## config.mk

```make
export PLATFORM = ihp-sg13g2
export DESIGN_NAME = ppu_fb_writer
export DESIGN_NICKNAME = d
export VERILOG_FILES = /design/src/rtl/ppu_pkg.sv /design/src/rtl/ppu_fb_fifo.sv /design/src/rtl/ppu_fb_writer.sv
export SDC_FILE = /design/constraint.sdc
export NUM_CORES = 1
export LEC_CHECK = 0
export BUFFER_PORTS_ARGS = -buffer_cell sg13g2_buf_4
export CORE_MARGIN = 17
export CORE_UTILIZATION = 40
export DETAILED_ROUTE_END_ITERATION = 6
export GPL_ROUTABILITY_DRIVEN = 0
export SYNTH_ARGS = -nofsm -noshare
export SYNTH_HDL_FRONTEND = slang
export SYNTH_HIERARCHICAL = 1
export SYNTH_SLANG_ARGS = --single-unit
export TNS_END_PERCENT = 10
```

## constraint.sdc

```tcl
create_clock -name clk -period 3.05 [get_ports clk]
set_input_delay 0.305 -clock clk [delete_from_list [all_inputs] [get_ports clk]]
set_output_delay 0.305 -clock clk [all_outputs]
set_load 0.02 [all_outputs]
```

## src/rtl/ppu_pkg.sv

```systemverilog
// Shared PPU types: mode encoding, framebuffer writer states and geometry defaults.
package ppu_pkg;

  typedef enum logic [1:0] {
    H_BLANK = 2'd0,
    V_BLANK = 2'd1,
    SCAN    = 2'd2,
    DRAW    = 2'd3
  } ppu_mode_e;

  typedef enum logic [1:0] {
    IDLE     = 2'd0,
    ACTIVE   = 2'd1,
    LINE_END = 2'd2,
    WAIT     = 2'd3
  } wr_state_e;

  localparam int H_PIXELS_DEF       = 160;
  localparam int V_LINES_DEF        = 144;
  localparam int BYTES_PER_LINE_DEF = H_PIXELS_DEF / 4;

  // Left-justify a partially filled pack register; unused low pixels read as 2'b00.
  function automatic logic [7:0] pad_byte(input logic [7:0] r, input logic [1:0] cnt);
    case (cnt)
      2'd1:    pad_byte = {r[1:0], 6'b0};
      2'd2:    pad_byte = {r[3:0], 4'b0};
      2'd3:    pad_byte = {r[5:0], 2'b0};
      default: pad_byte = r;
    endcase
  endfunction

endpackage

```

## src/rtl/ppu_fb_fifo.sv

```systemverilog
// Synchronous FIFO of {addr, data} words; push and pop together are accepted even when full.
module ppu_fb_fifo #(
  parameter int DEPTH = 4,
  parameter int W     = 24
) (
  input  logic         clk,
  input  logic         rst,
  input  logic         push,
  input  logic [W-1:0] din,
  input  logic         pop,
  output logic [W-1:0] dout,
  output logic         full,
  output logic         empty
);

  localparam int AW = $clog2(DEPTH);

  logic [W-1:0] mem [DEPTH];
  logic [AW:0]  wr_ptr;
  logic [AW:0]  rd_ptr;
  logic         do_push;
  logic         do_pop;

  assign empty   = (wr_ptr == rd_ptr);
  assign full    = (wr_ptr[AW] != rd_ptr[AW]) && (wr_ptr[AW-1:0] == rd_ptr[AW-1:0]);
  assign do_pop  = pop && !empty;
  assign do_push = push && (!full || do_pop);
  assign dout    = mem[rd_ptr[AW-1:0]];

  always_ff @(posedge clk or posedge rst) begin
    if (rst) begin
      wr_ptr <= '0;
      rd_ptr <= '0;
      for (int i = 0; i < DEPTH; i++) mem[i] <= '0;
    end else begin
      if (do_push) begin
        mem[wr_ptr[AW-1:0]] <= din;
        wr_ptr              <= wr_ptr + 1'b1;
      end
      if (do_pop) rd_ptr <= rd_ptr + 1'b1;
    end
  end

endmodule

```

## src/rtl/ppu_fb_writer.sv

```systemverilog
// Packs the PPU 2-bit pixel stream four-per-byte into framebuffer writes.
// Build option PPU_FB_PALETTE_EN maps each pixel through bgp before packing.
module ppu_fb_writer
  import ppu_pkg::*;
#(
  parameter logic [15:0] FB_BASE    = 16'h0000,
  parameter int          H_PIXELS   = H_PIXELS_DEF,
  parameter int          V_LINES    = V_LINES_DEF,
  parameter int          FIFO_DEPTH = 4
) (
  input  logic        clk,
  input  logic        rst,
  input  logic [1:0]  px_in,
  input  logic        px_valid,
  input  logic [1:0]  ppu_mode,
  input  logic [7:0]  bgp,
  output logic [15:0] fb_addr,
  output logic [7:0]  fb_data,
  output logic        fb_valid,
  input  logic        fb_ready,
  output logic        line_done,
  output logic        frame_done,
  output logic        overflow,
  output logic [7:0]  x_cnt,
  output logic [7:0]  y_cnt
);

  localparam logic [7:0]  H_MAX  = 8'(H_PIXELS);
  localparam logic [7:0]  Y_LAST = 8'(V_LINES - 1);
  localparam logic [15:0] BPL    = 16'(H_PIXELS / 4);

  wr_state_e   state, state_nxt;
  ppu_mode_e   mode;
  logic [7:0]  pack_reg;
  logic [1:0]  pack_cnt;
  logic [1:0]  shade;
  logic        accept;
  logic        push;
  logic [7:0]  push_data;
  logic [15:0] line_addr;
  logic [23:0] head;
  logic        fifo_full;
  logic        fifo_empty;

  assign mode = ppu_mode_e'(ppu_mode);

`ifdef PPU_FB_PALETTE_EN
  assign shade = bgp[{px_in, 1'b0} +: 2];
`else
  logic unused_bgp;
  assign unused_bgp = ^bgp;
  assign shade      = px_in;
`endif

  assign accept    = (state == ACTIVE) && px_valid && (x_cnt < H_MAX);
  assign line_addr = FB_BASE + ({8'b0, y_cnt} * BPL) + {10'b0, x_cnt[7:2]};

  always_ff @(posedge clk or posedge rst) begin
    if (rst) state <= IDLE;
    else     state <= state_nxt;
  end

  always_comb begin
    state_nxt = state;
    push      = 1'b0;
    push_data = 8'h00;
    case (state)
      IDLE: if (mode == DRAW) state_nxt = ACTIVE;
      ACTIVE: begin
        if (mode != DRAW) state_nxt = LINE_END;
        if (accept && (pack_cnt == 2'd3)) begin
          push      = 1'b1;
          push_data = {pack_reg[5:0], shade};
        end
      end
      LINE_END: begin
        state_nxt = WAIT;
        if (pack_cnt != 2'd0) begin
          push      = 1'b1;
          push_data = pad_byte(pack_reg, pack_cnt);
        end
      end
      WAIT: begin
        if (mode == DRAW)         state_nxt = ACTIVE;
        else if (mode == V_BLANK) state_nxt = IDLE;
      end
      default: state_nxt = IDLE;
    endcase
  end

  always_ff @(posedge clk or posedge rst) begin
    if (rst) begin
      x_cnt      <= 8'd0;
      y_cnt      <= 8'd0;
      pack_reg   <= 8'd0;
      pack_cnt   <= 2'd0;
      line_done  <= 1'b0;
      frame_done <= 1'b0;
      overflow   <= 1'b0;
    end else begin
      line_done  <= 1'b0;
      frame_done <= 1'b0;
      if (accept) begin
        x_cnt <= x_cnt + 8'd1;
        if (pack_cnt == 2'd3) begin
          pack_reg <= 8'd0;
          pack_cnt <= 2'd0;
        end else begin
          pack_reg <= {pack_reg[5:0], shade};
          pack_cnt <= pack_cnt + 2'd1;
        end
      end
      if (state == LINE_END) begin
        pack_reg <= 8'd0;
        pack_cnt <= 2'd0;
        if (x_cnt != 8'd0) begin
          line_done <= 1'b1;
          x_cnt     <= 8'd0;
          if (y_cnt == Y_LAST) begin
            y_cnt      <= 8'd0;
            frame_done <= 1'b1;
          end else begin
            y_cnt <= y_cnt + 8'd1;
          end
        end
      end
      // Vertical blank resynchronises the raster without claiming a frame.
      if (((state == IDLE) || (state == WAIT)) && (mode == V_BLANK)) begin
        x_cnt <= 8'd0;
        y_cnt <= 8'd0;
      end
      if (push && fifo_full && !fb_ready) overflow <= 1'b1;
    end
  end

  ppu_fb_fifo #(
    .DEPTH (FIFO_DEPTH),
    .W     (24)
  ) u_fifo (
    .clk   (clk),
    .rst   (rst),
    .push  (push),
    .din   ({line_addr, push_data}),
    .pop   (fb_ready),
    .dout  (head),
    .full  (fifo_full),
    .empty (fifo_empty)
  );

  // Valid/ready: a write transfers on a cycle with fb_valid && fb_ready; head holds while stalled.
  assign fb_valid = !fifo_empty;
  assign fb_addr  = fifo_empty ? FB_BASE : head[23:8];
  assign fb_data  = fifo_empty ? 8'h00   : head[7:0];

endmodule

```

==> results of run 1 <==
-- Yosys cell counts, types with 5 or more instances --
| cell | n |
|---|---|
| dfrbpq_1 | 131 |
| mux2_1 | 99 |
| nor2b_1 | 39 |
| inv_1 | 24 |
| buf_1 | 17 |
| a22oi_1 | 13 |
| and4_1 | 5 |
| o21ai_1 | 20 |
| nor3_1 | 7 |
| nand2b_1 | 5 |
| nor2_1 | 27 |
| buf_16 | 6 |
| and2_1 | 7 |
| a21oi_1 | 13 |
| nand3_1 | 7 |
| a221oi_1 | 5 |
| xor2_1 | 16 |
| nand2_1 | 24 |
| mux4_1 | 24 |
| xnor2_1 | 25 |
| buf_8 | 13 |
-- tightest hold or removal path: cells and delay by family --
kind | cells | cell delay (ns)
AOI/OAI and AO/OA | 1 | 0.06
buffers and inverters | 2 | 0.09
-- routing by layer --
layer / GRT usage / vias to the layer above
Metal4: 0.00228 / 0
Metal2: 0.158 / 2104
Metal3: 0.104 / 76
Metal1: - / 2357
Metal5: 0 / -
-- per-stage QoR --
step	cell area, um2	total power [mW]	setup slack [ns]
6_report	14500	6.63	0.657
3_3_place_gp	13000	4.45	0.995
5_1_grt	14500	6.86	0.520
3_5_place_dp	13000	4.49	0.923
2_1_floorplan	12600	4.21	0.782
4_1_cts	14500	6.67	0.588
-- final cells by class --
class	count	share of cell area
Sequential cell	131	0.441
Multi-Input combinational cell	367	0.359
Clock buffer	49	0.103
Clock inverter	3	0.00112
Tie cell	8	0.00399
Timing Repair Buffer	112	0.0813
Inverter	25	0.00948
-- final timing paths --
kind                                         startpoint  depth (start not counted)  slack, ns                      endpoint
max reg2reg                        y_cnt[1]$_DFFE_PP0P_                         10       0.95    u_fifo/mem[43]$_DFFE_PP0P_
min in group asynchronous                           rst                          2       0.25    u_fifo/mem[29]$_DFFE_PP0P_
min                                            px_in[1]                          3       0.12       pack_reg[1]$_DFFE_PP0P_
max in group asynchronous                           rst                          5       2.00    u_fifo/mem[65]$_DFFE_PP0P_
max                        u_fifo/rd_ptr[0]$_DFFE_PP0P_                          5       0.66                    fb_addr[0]
min reg2reg                u_fifo/wr_ptr[2]$_DFFE_PP0P_                          1       0.29  u_fifo/wr_ptr[2]$_DFFE_PP0P_
-- cell families (layout without fill, tap and decap cells) --
logic type / after synthesis / count (layout) / synth area share
compound gates: 57 / 57 / 0.0473
mux: 123 / 123 / 0.216
other cells: 1 / 8 / 0.000577
xor+xnor: 41 / 41 / 0.0473
buf+inv: 68 / 189 / 0.0732
flops: 131 / 131 / 0.510
simple gates: 146 / 146 / 0.106
-- power by group through the flow --
| stage | Sequential [mW] | Combinational [mW] | Clock, mW |
|---|---|---|---|
| 3_3_place_gp | 3.00 | 1.45 | 0 |
| 6_report | 3.00 | 1.45 | 2.18 |
| 5_1_grt | 3.04 | 1.56 | 2.27 |
| 3_5_place_dp | 3.02 | 1.47 | 0 |
| 4_1_cts | 3.01 | 1.47 | 2.19 |
| 2_1_floorplan | 2.96 | 1.24 | 0 |
==> impl_metrics.csv, run 1 <==
group,metric,value,unit
run_status,status,"complete, but fails checks",
run_status,violations,"max-fanout violations",
routing,drt_iter0_drc,271,
yosys,syn_area_per_cell,22.2,um2
clocking,cts_htree_levels,5,
yosys,synth_top_area_frac,0.510,
yosys,syn_inst,567,
min_path,min_path_type,"in2reg",
yosys,synthTopCellsByArea,"dfrbpq_1, mux2_1, mux4_1, xnor2_1, nor2b_1",
clocking,cts_buffers,49,
final_layout,areaGrowthSynthToFinish,15.7,%
floorplan,core_area,0.0307,mm2
sta,hold_slack,0.121,ns
routing,dr_wl_metal3,9640,um
placed_design,dp_hpwl,15600,um
sta,tightest_slew,0.546,ns
routing,ant_nets,0,
critical_path,criticalPathCategory,"reg2out",
power,p_sw_frac,0.213,
yosys,ys_types,38,
clocking,cts.path.max_buffers,3,
floorplan,ioPinCount,60,
clocking,clkTransAtPathRegs,0.02,ns
final_layout,final_cells,695,
power,switchingPower,1.41,mW
yosys,synth_seq_area_share,0.510,
clocking,cts_setup_buffers,0,
power,p_comb_frac,0.219,
clocking,cts-root-buf,"buf_8",
critical_path,cp_cell_sequence,"buf_1 -> buf_1 -> mux4_1 -> nor2b_1 -> buf_4",
global_route,track_usage,0.0647,
flow_run,maxCapViolations,0,
final_layout,layout_common_cells,"dfrbpq_1, mux2_1, buf_1, buf_4, nor2b_1",
routing,drtPass1Iterations,4,
floorplan,tapcell.inserted,0,
critical_path,crit_path_frequent_cell,"buf_1",
critical_path,cp_slowest_cell,"buf_1",
critical_path,max_stage_delay,0.44,ns
final_layout,largest_reg_flops,96,
critical_path,endpoint_kind,"primary output",
placed_design,port_buffers,51,
routing,drc,0,
clocking,cts_hold_buf,0,
critical_path,start_kind,"flop",
floorplan,floorplan.die.height,211,um
floorplan,dieWidth,211,um
power,vdd_ir_drop_max,3.11,mV
power,power.density,456,mW/mm2
global_route,grt_pass1_wl,33600,um
sta,rsz0062_at_grt,"no",
final_layout,regMostFlops,"u_fifo/mem",
power,pwr-share-seq,0.453,
routing,route.metal4.wl,406,um
sta,hold_viol,0,
final_layout,final_common_cell,"dfrbpq_1",
clocking,cts_sinks,131,
yosys,yosys.area.top_type,"dfrbpq_1",
critical_path,worstPathArrival,2.09,ns
sta,drv_fanout,1,
sta,maxSlewViolCount,0,
yosys,ys.flop_type,"dfrbpq_1",
clocking,clk_latency,0.37,ns
sta,max_freq,418,MHz
sta,setup_tns,0,ns
routing,vias,4537,
final_layout,seqCellArea,0.00642,mm2
routing,routedLengthmetal2,11000,um
global_route,grt_pass1_vias,4994,
placed_design,dp.cells,643,
final_layout,finish.utilization,0.474,
critical_path,crit_family,"buffers and inverters",
clocking,post_cts_resized,0,
power,p_leak,1120,nW
floorplan,num_rows,46,
sta,finClkSkew,0.00789,ns
global_route,antenna_found_initial,0,
sta,finalCriticalPeriod,2.39,ns
floorplan,die-area,0.0446,mm2
critical_path,worstPathRequired,2.74,ns
sta,period_share,0.785,
sta,slew_headroom,0.782,
power,pwr-share-clk,0.329,
final_layout,reg_top3,"u_fifo/mem x96, x_cnt x8, y_cnt x8",
final_layout,multi_input_area,0.00523,mm2
power,p_int,5.22,mW
yosys,synth_area,0.0126,mm2
global_route,gr-total-overflow,0,
global_route,grt_max_degree,17,
final_layout,drive_above_1_share,0.160,
routing,route.final.wire_length,21100,um
yosys,synth_seq_cells,131,
sta,setup_viol_count_final,0,
routing,wl_per_cell,30.3,um
routing,viasPerCell,6.53,
floorplan,initial_utilization,0.409,
critical_path,cp_max_fo,8,
clocking,cts_tree,"done",
yosys,yosysWarnings,4,
final_layout,diodes,0,
final_layout,nets,710,
critical_path,cp_num_buf_inv,3,
routing,top_layer_used,"Metal4",
final_layout,n_fill_cell,1683,
(Power assumes the default switching activity.)
==> run 2: changes to the inputs <==
ABC_AREA = 1   (was unset)
clock period = 2.1 ns   (was 3.05 ns; I/O delays follow)
==> run 2 against run 1 <==
  * Setup slack got worse by 0.47 ns
  * Sequential share of layout area shrank 2.9 points
  * Critical path depth grew 2
  * Final cell count is 48% higher
  * Final area rose by 7.0%
  * The run still ends with max-fanout violations unresolved
  * Die area rose by 5.0%
  * First-iteration DRC count is 38% higher
  * Non-clock buffer count is 47 higher
  * Via count up 39%
  * Core utilization up 0.79 points
  * Synthesized cell count increased by 54%
  * Clock power increased by 46%
==> impl_metrics.csv, run 2 <==
group,metric,value,unit
final_layout,final_common_cell,"nand2_1",
yosys,syn_inst,872,
critical_path,cp_cell_sequence,"buf_1 -> nor2_2 -> buf_2 -> a22oi_1 -> o21ai_1 -> nor2b_1 -> buf_4",
routing,route.final.wire_length,26400,um
final_layout,reg_top3,"u_fifo/mem x96, x_cnt x8, y_cnt x8",
sta,hold_slack,0.0469,ns
routing,wl_per_cell,25.7,um
sta,slew_headroom,0.866,
yosys,synth_common_cells,"nand2_1, dfrbpq_1, nand4_1, o21ai_1, nand2_2",
final_layout,layout_common_cells,"nand2_1, dfrbpq_1, nand4_1, buf_1, o21ai_1",
power,vdd_ir_drop_max,16.0,mV
routing,dr_wl_metal3,12100,um
routing,route.metal4.wl,870,um
clocking,cts_sinks,131,
routing,drc,0,
clocking,cts_setup_buffers,0,
critical_path,worstPathRequired,1.89,ns
critical_path,startpoint,"u_fifo/rd_ptr[0]$_DFFE_PP0P_",
sta,tightest_slew,0.336,ns
global_route,grt_pass1_vias,6318,
sta,maxSlewViolCount,0,
final_layout,largest_reg_flops,96,
floorplan,die-area,0.0469,mm2
final_layout,n_fill_cell,1910,
sta,drv_fanout,1,
floorplan,dieWidth,217,um
yosys,synthTopCellsByArea,"dfrbpq_1, nand2_1, nand4_1, nand2_2, o21ai_1",
global_route,gr-total-overflow,0,
routing,vias,6304,
yosys,yosysWarnings,4,
power,p_leak,1140,nW
critical_path,reg2reg_from,"x_cnt[6]$_DFF_PP0_",
final_layout,drive_above_1_share,0.178,
clocking,clkTransAtPathRegs,0.02,ns
critical_path,cp_max_fo,8,
critical_path,worstPathArrival,1.71,ns
placed_design,port_buffers,51,
critical_path,start_kind,"flop",
min_path,hp-start,"ppu_mode[0]",
clocking,cts_hold_buf,0,
yosys,ys.flop_type,"dfrbpq_1",
routing,drt_iter0_drc,374,
floorplan,initial_utilization,0.412,
sta,finClkSkew,0.0196,ns
final_layout,areaGrowthSynthToFinish,16.7,%
flow_run,maxCapViolations,0,
power,power.density,665,mW/mm2
power,p_total,10.4,mW
global_route,grt_pass1_wl,41300,um
yosys,ys_types,31,
floorplan,tapcell.inserted,0,
yosys,synth_seq_area_share,0.481,
sta,hold_viol,0,
global_route,antenna_found_initial,0,
yosys,synth_seq_cells,131,
sta,setup_viol_count_final,0,
critical_path,cp_slowest_cell,"nor2_2",
sta,max_freq,522,MHz
floorplan,floorplan.die.height,217,um
yosys,synth.most_common_cell,"nand2_1",
floorplan,num_rows,47,
run_status,violations,"max-fanout violations",
final_layout,diodes,0,
clocking,cts_buffers,49,
clocking,cts_tree,"done",
clocking,clk_latency,0.38,ns
routing,ant_nets,0,
critical_path,max_stage_delay,0.23,ns
critical_path,cp_num_buf_inv,3,
yosys,yosys.area.top_type,"dfrbpq_1",
final_layout,nets,1041,
sta,finalCriticalPeriod,1.92,ns
routing,viasPerCell,6.14,
yosys,syn_area_per_cell,15.3,um2
run_status,status,"complete, but fails checks",
floorplan,core_area,0.0323,mm2
sta,period_share,0.913,
min_path,min_path_type,"in2reg",
critical_path,crit_family,"buffers and inverters",
clocking,cts-root-buf,"buf_8",
yosys,synth_area,0.0133,mm2
clocking,cts_htree_levels,5,
global_route,track_usage,0.0753,
placed_design,dp_hpwl,19800,um
routing,drtPass1Iterations,5,
clocking,cts.path.max_buffers,3,
floorplan,ioPinCount,60,
critical_path,criticalPathCategory,"reg2out",
global_route,grt_max_degree,17,
critical_path,endpoint_kind,"primary output",
yosys,synth_top_area_frac,0.481,
routing,routedLengthmetal2,13400,um
final_layout,regMostFlops,"u_fifo/mem",
-- run 2: worst reg2reg max path: stages, from the launching register on --
cell	delay, ns
dfrbpq_1	0.22
o21ai_1	0.12
nand3_1	0.13
inv_1	0.12
nand2_1	0.14
o21ai_1	0.18
buf_1	0.19
buf_1	0.18
buf_1	0.19
nand4_1	0.16
nand2_1	0.06
-- run 2: per-layer routing --
layer / share of wire / global-route usage
Metal5: 0 / 0
Metal3: 0.46 / 0.124
Metal4: 0.033 / 0.00103
Metal2: 0.51 / 0.182
-- run 2: final timing paths --
check	slack (ns)	cells past startpoint	end
setup / recovery	0.18	7	fb_addr[0]
hold / removal	0.05	3	state[0]$_DFFE_PP0P_
setup reg to reg	0.28	10	u_fifo/mem[72]$_DFFE_PP0P_
hold reg to reg	0.29	2	u_fifo/mem[77]$_DFFE_PP0P_
max in group asynchronous	1.40	5	u_fifo/mem[22]$_DFFE_PP0P_
min in group asynchronous	0.09	2	u_fifo/mem[69]$_DFFE_PP0P_
-- run 2: per-stage QoR --
step	setup TNS [ns]	cells	instance area (um2)	worst slack, ns	utilization
after floorplan	0	879	13400	0.541	-
after global placement	0	974	14000	0.307	0.434
after detailed placement	0	974	14000	0.264	0.434
after CTS	0	1026	15500	0.0815	0.481
after global routing	-0.000776	1026	15600	-0.000776	0.481
final	0	1026	15600	0.183	0.481
-- run 2: report_power, final --
group | total, mW | internal [mW] | switching [mW]
logic | 2.83 | 0.987 | 1.85
clock network | 3.18 | 2.26 | 0.916
registers | 4.34 | 4.10 | 0.242
total | 10.4 | 7.35 | 3.00
-- run 2: cell families after synthesis --
group                  count (synthesis)  share of synthesized area
AND/OR/NAND/NOR                      498                      0.330
buffers and inverters                115                     0.0877
AO/OA/AOI/OAI                        104                     0.0755
other                                  1                   0.000544
XOR/XNOR                              23                     0.0250
flip-flops                           131                      0.481
-- run 2: cell type report --
type / count / area [um2] / share of cell area
Tie cell: 8 / 58.1 / 0.00373
Sequential cell: 131 / 6420 / 0.412
Clock inverter: 3 / 16.3 / 0.00105
Multi-Input combinational cell: 625 / 5740 / 0.369
Inverter: 51 / 285 / 0.0183
Clock buffer: 49 / 1500 / 0.0967
Timing Repair Buffer: 159 / 1540 / 0.0989
-- run 2: what timing repair did --
item,4_1_cts,5_1_grt
endpoints found under the setup margin,15,20
resized for setup,1,6
pin swaps,0,0
==> run 3: changes to the inputs <==
CELL_PAD_IN_SITES_DETAIL_PLACEMENT = 1   (was unset)
CELL_PAD_IN_SITES_GLOBAL_PLACEMENT = 1   (was unset)
PLACE_DENSITY_LB_ADDON = 0.1   (was unset)
==> run 3 against run 2 <==
  * The run still ends with max-fanout violations unresolved
  * Clock-buffer cell count unchanged
  * Largest cell class unchanged
  * Routed wire length increased by 14%
  * Clock power about the same
  * Critical endpoint is now fb_addr[2]
  * Final area increased by 0.69%
  * Global-route usage increased by 1.1 points
  * Via count increased by 5.0%
  * Non-clock buffer count increased by 12
  * Fmax increased by 1.0%
==> impl_metrics.csv, run 3 (synthesis gave the netlist of run 2 again) <==
group,metric,value,unit
run_status,status,"complete, but fails checks",
run_status,violations,"max-fanout violations",
critical_path,cp_max_fo,8,
global_route,grt_pass1_wl,47600,um
final_layout,nets,1053,
sta,hold_slack,0.0471,ns
global_route,antenna_found_initial,0,
floorplan,dieWidth,217,um
flow_run,maxCapViolations,0,
routing,route.final.wire_length,30100,um
clocking,cts_hold_buf,0,
sta,slew_headroom,0.817,
final_layout,reg_top3,"u_fifo/mem x96, x_cnt x8, y_cnt x8",
clocking,cts_htree_levels,5,
sta,finalCriticalPeriod,1.90,ns
critical_path,criticalPathCategory,"reg2out",
floorplan,floorplan.die.height,217,um
clocking,cts_buffers,49,
clocking,clkTransAtPathRegs,0.03,ns
power,p_total,10.5,mW
critical_path,worstPathArrival,1.69,ns
final_layout,regMostFlops,"u_fifo/mem",
sta,max_freq,527,MHz
global_route,gr-total-overflow,0,
final_layout,drive_above_1_share,0.178,
power,power.density,671,mW/mm2
sta,setup_tns,0,ns
placed_design,port_buffers,51,
floorplan,die-area,0.0469,mm2
final_layout,final_cells,1038,
floorplan,num_rows,47,
floorplan,tapcell.inserted,0,
critical_path,crit_end,"fb_addr[2]",
sta,maxSlewViolCount,0,
global_route,grt_max_degree,17,
final_layout,diodes,0,
placed_design,place_ws,0.219,ns
final_layout,final_common_cell,"nand2_1",
floorplan,initial_utilization,0.412,
clocking,cts-root-buf,"buf_8",
critical_path,startpoint,"u_fifo/rd_ptr[0]$_DFFE_PP0P_",
sta,tightest_slew,0.458,ns
sta,rsz0062_at_grt,"no",
floorplan,ioPinCount,60,
routing,drc,0,
routing,ant_nets,0,
min_path,holdPathStages,3,
critical_path,worstPathRequired,1.89,ns
global_route,track_usage,0.0865,
routing,drtPass1Iterations,4,
routing,vias,6618,
global_route,grt_pass1_vias,7034,
routing,wl_per_cell,29.0,um
critical_path,reg2reg_to,"u_fifo/mem[54]$_DFFE_PP0P_",
power,vdd_ir_drop_max,8.29,mV
sta,setup_slack,0.202,ns
min_path,min_path_type,"in2reg",
sta,drv_fanout,1,
clocking,cts_sinks,131,
final_layout,areaGrowthSynthToFinish,17.5,%
clocking,cts.path.max_buffers,3,
placed_design,dp.cells,984,
placed_design,dp_hpwl,23000,um
sta,setup_viol_count_final,0,
power,p_leak,1040,nW
sta,period_share,0.904,
sta,finClkSkew,0.00567,ns
floorplan,core_area,0.0323,mm2
final_layout,layout_common_cells,"nand2_1, dfrbpq_1, buf_1, nand4_1, o21ai_1",
critical_path,reg2reg_from,"state[0]$_DFFE_PP0P_",
clocking,clk_latency,0.37,ns
critical_path,endpoint_kind,"primary output",
routing,viasPerCell,6.38,
critical_path,start_kind,"flop",
routing,drt_iter0_drc,312,
clocking,cts_tree,"done",
critical_path,rrSetupSlack,0.22,ns
critical_path,rr_worst_depth,11,
final_layout,largest_reg_flops,96,
sta,hold_viol,0,
## run 3: changes by cell type in the layout (fill, tap and decap cells not counted)
cell | previous run | this run
buf_2 | 8 | 7
buf_1 | 100 | 110
buf_4 | 51 | 54
## run 3: through the flow
| step | utilization | area [um2] |
|---|---|---|
| finish | 0.485 | 15700 |
| global route | 0.485 | 15700 |
| CTS | 0.484 | 15600 |
| detailed placement | 0.437 | 14100 |
| global placement | 0.437 | 14100 |
| floorplan | - | 13400 |
## run 3: layout make-up
cell class	instances	area [um2]
Timing Repair Buffer	171	1650
Tie cell	8	58.1
Fill cell	2225	16700
Sequential cell	131	6420
Clock inverter	3	16.3
Inverter	51	285
Multi-Input combinational cell	625	5740
Clock buffer	49	1500
## run 3: what timing repair did
item	in CTS	in global routing
gates resized for setup	1	1
setup endpoints to repair	6	6
setup buffers	0	2
pin swaps	0	1
endpoints found under the hold margin	0	0
## run 3: where the power goes
| part | switching (mW) | total (mW) | internal [mW] |
|---|---|---|---|
| Sequential | 0.254 | 4.35 | 4.10 |
| Clock | 0.939 | 3.20 | 2.26 |
| Combinational | 1.94 | 2.95 | 1.01 |
| Total | 3.13 | 10.5 | 7.37 |
## run 3: worst max-delay path, cell delays in order, from the launching register on
cell	delay, ns
dfrbpq_1	0.25
buf_1	0.28
buf_1	0.26
o21ai_1	0.11
o21ai_1	0.10
nor2b_1	0.17
buf_4	0.15
## run 3: worst min path at each step
stage                                           from                          to  slack [ns]
final                                    ppu_mode[1]        state[0]$_DFFE_PP0P_        0.05
after global routing                     ppu_mode[0]        state[0]$_DFFE_PP0P_        0.03
after CTS                                   px_in[0]     pack_reg[0]$_DFFE_PP0P_        0.03
after detailed placement        overflow$_DFFE_PP0P_        overflow$_DFFE_PP0P_        0.28
after global placement    u_fifo/mem[10]$_DFFE_PP0P_  u_fifo/mem[10]$_DFFE_PP0P_        0.28
after floorplan           u_fifo/mem[20]$_DFFE_PP0P_  u_fifo/mem[20]$_DFFE_PP0P_        0.27
## run 3: routing by layer
| metal | part of all wire | track usage | wire [um] |
|---|---|---|---|
| Metal3 | 0.45 | 0.137 | 13400 |
| Metal5 | 0 | 0 | 0 |
| Metal2 | 0.54 | 0.218 | 16200 |
| Metal4 | 0.018 | 0 | 556 |
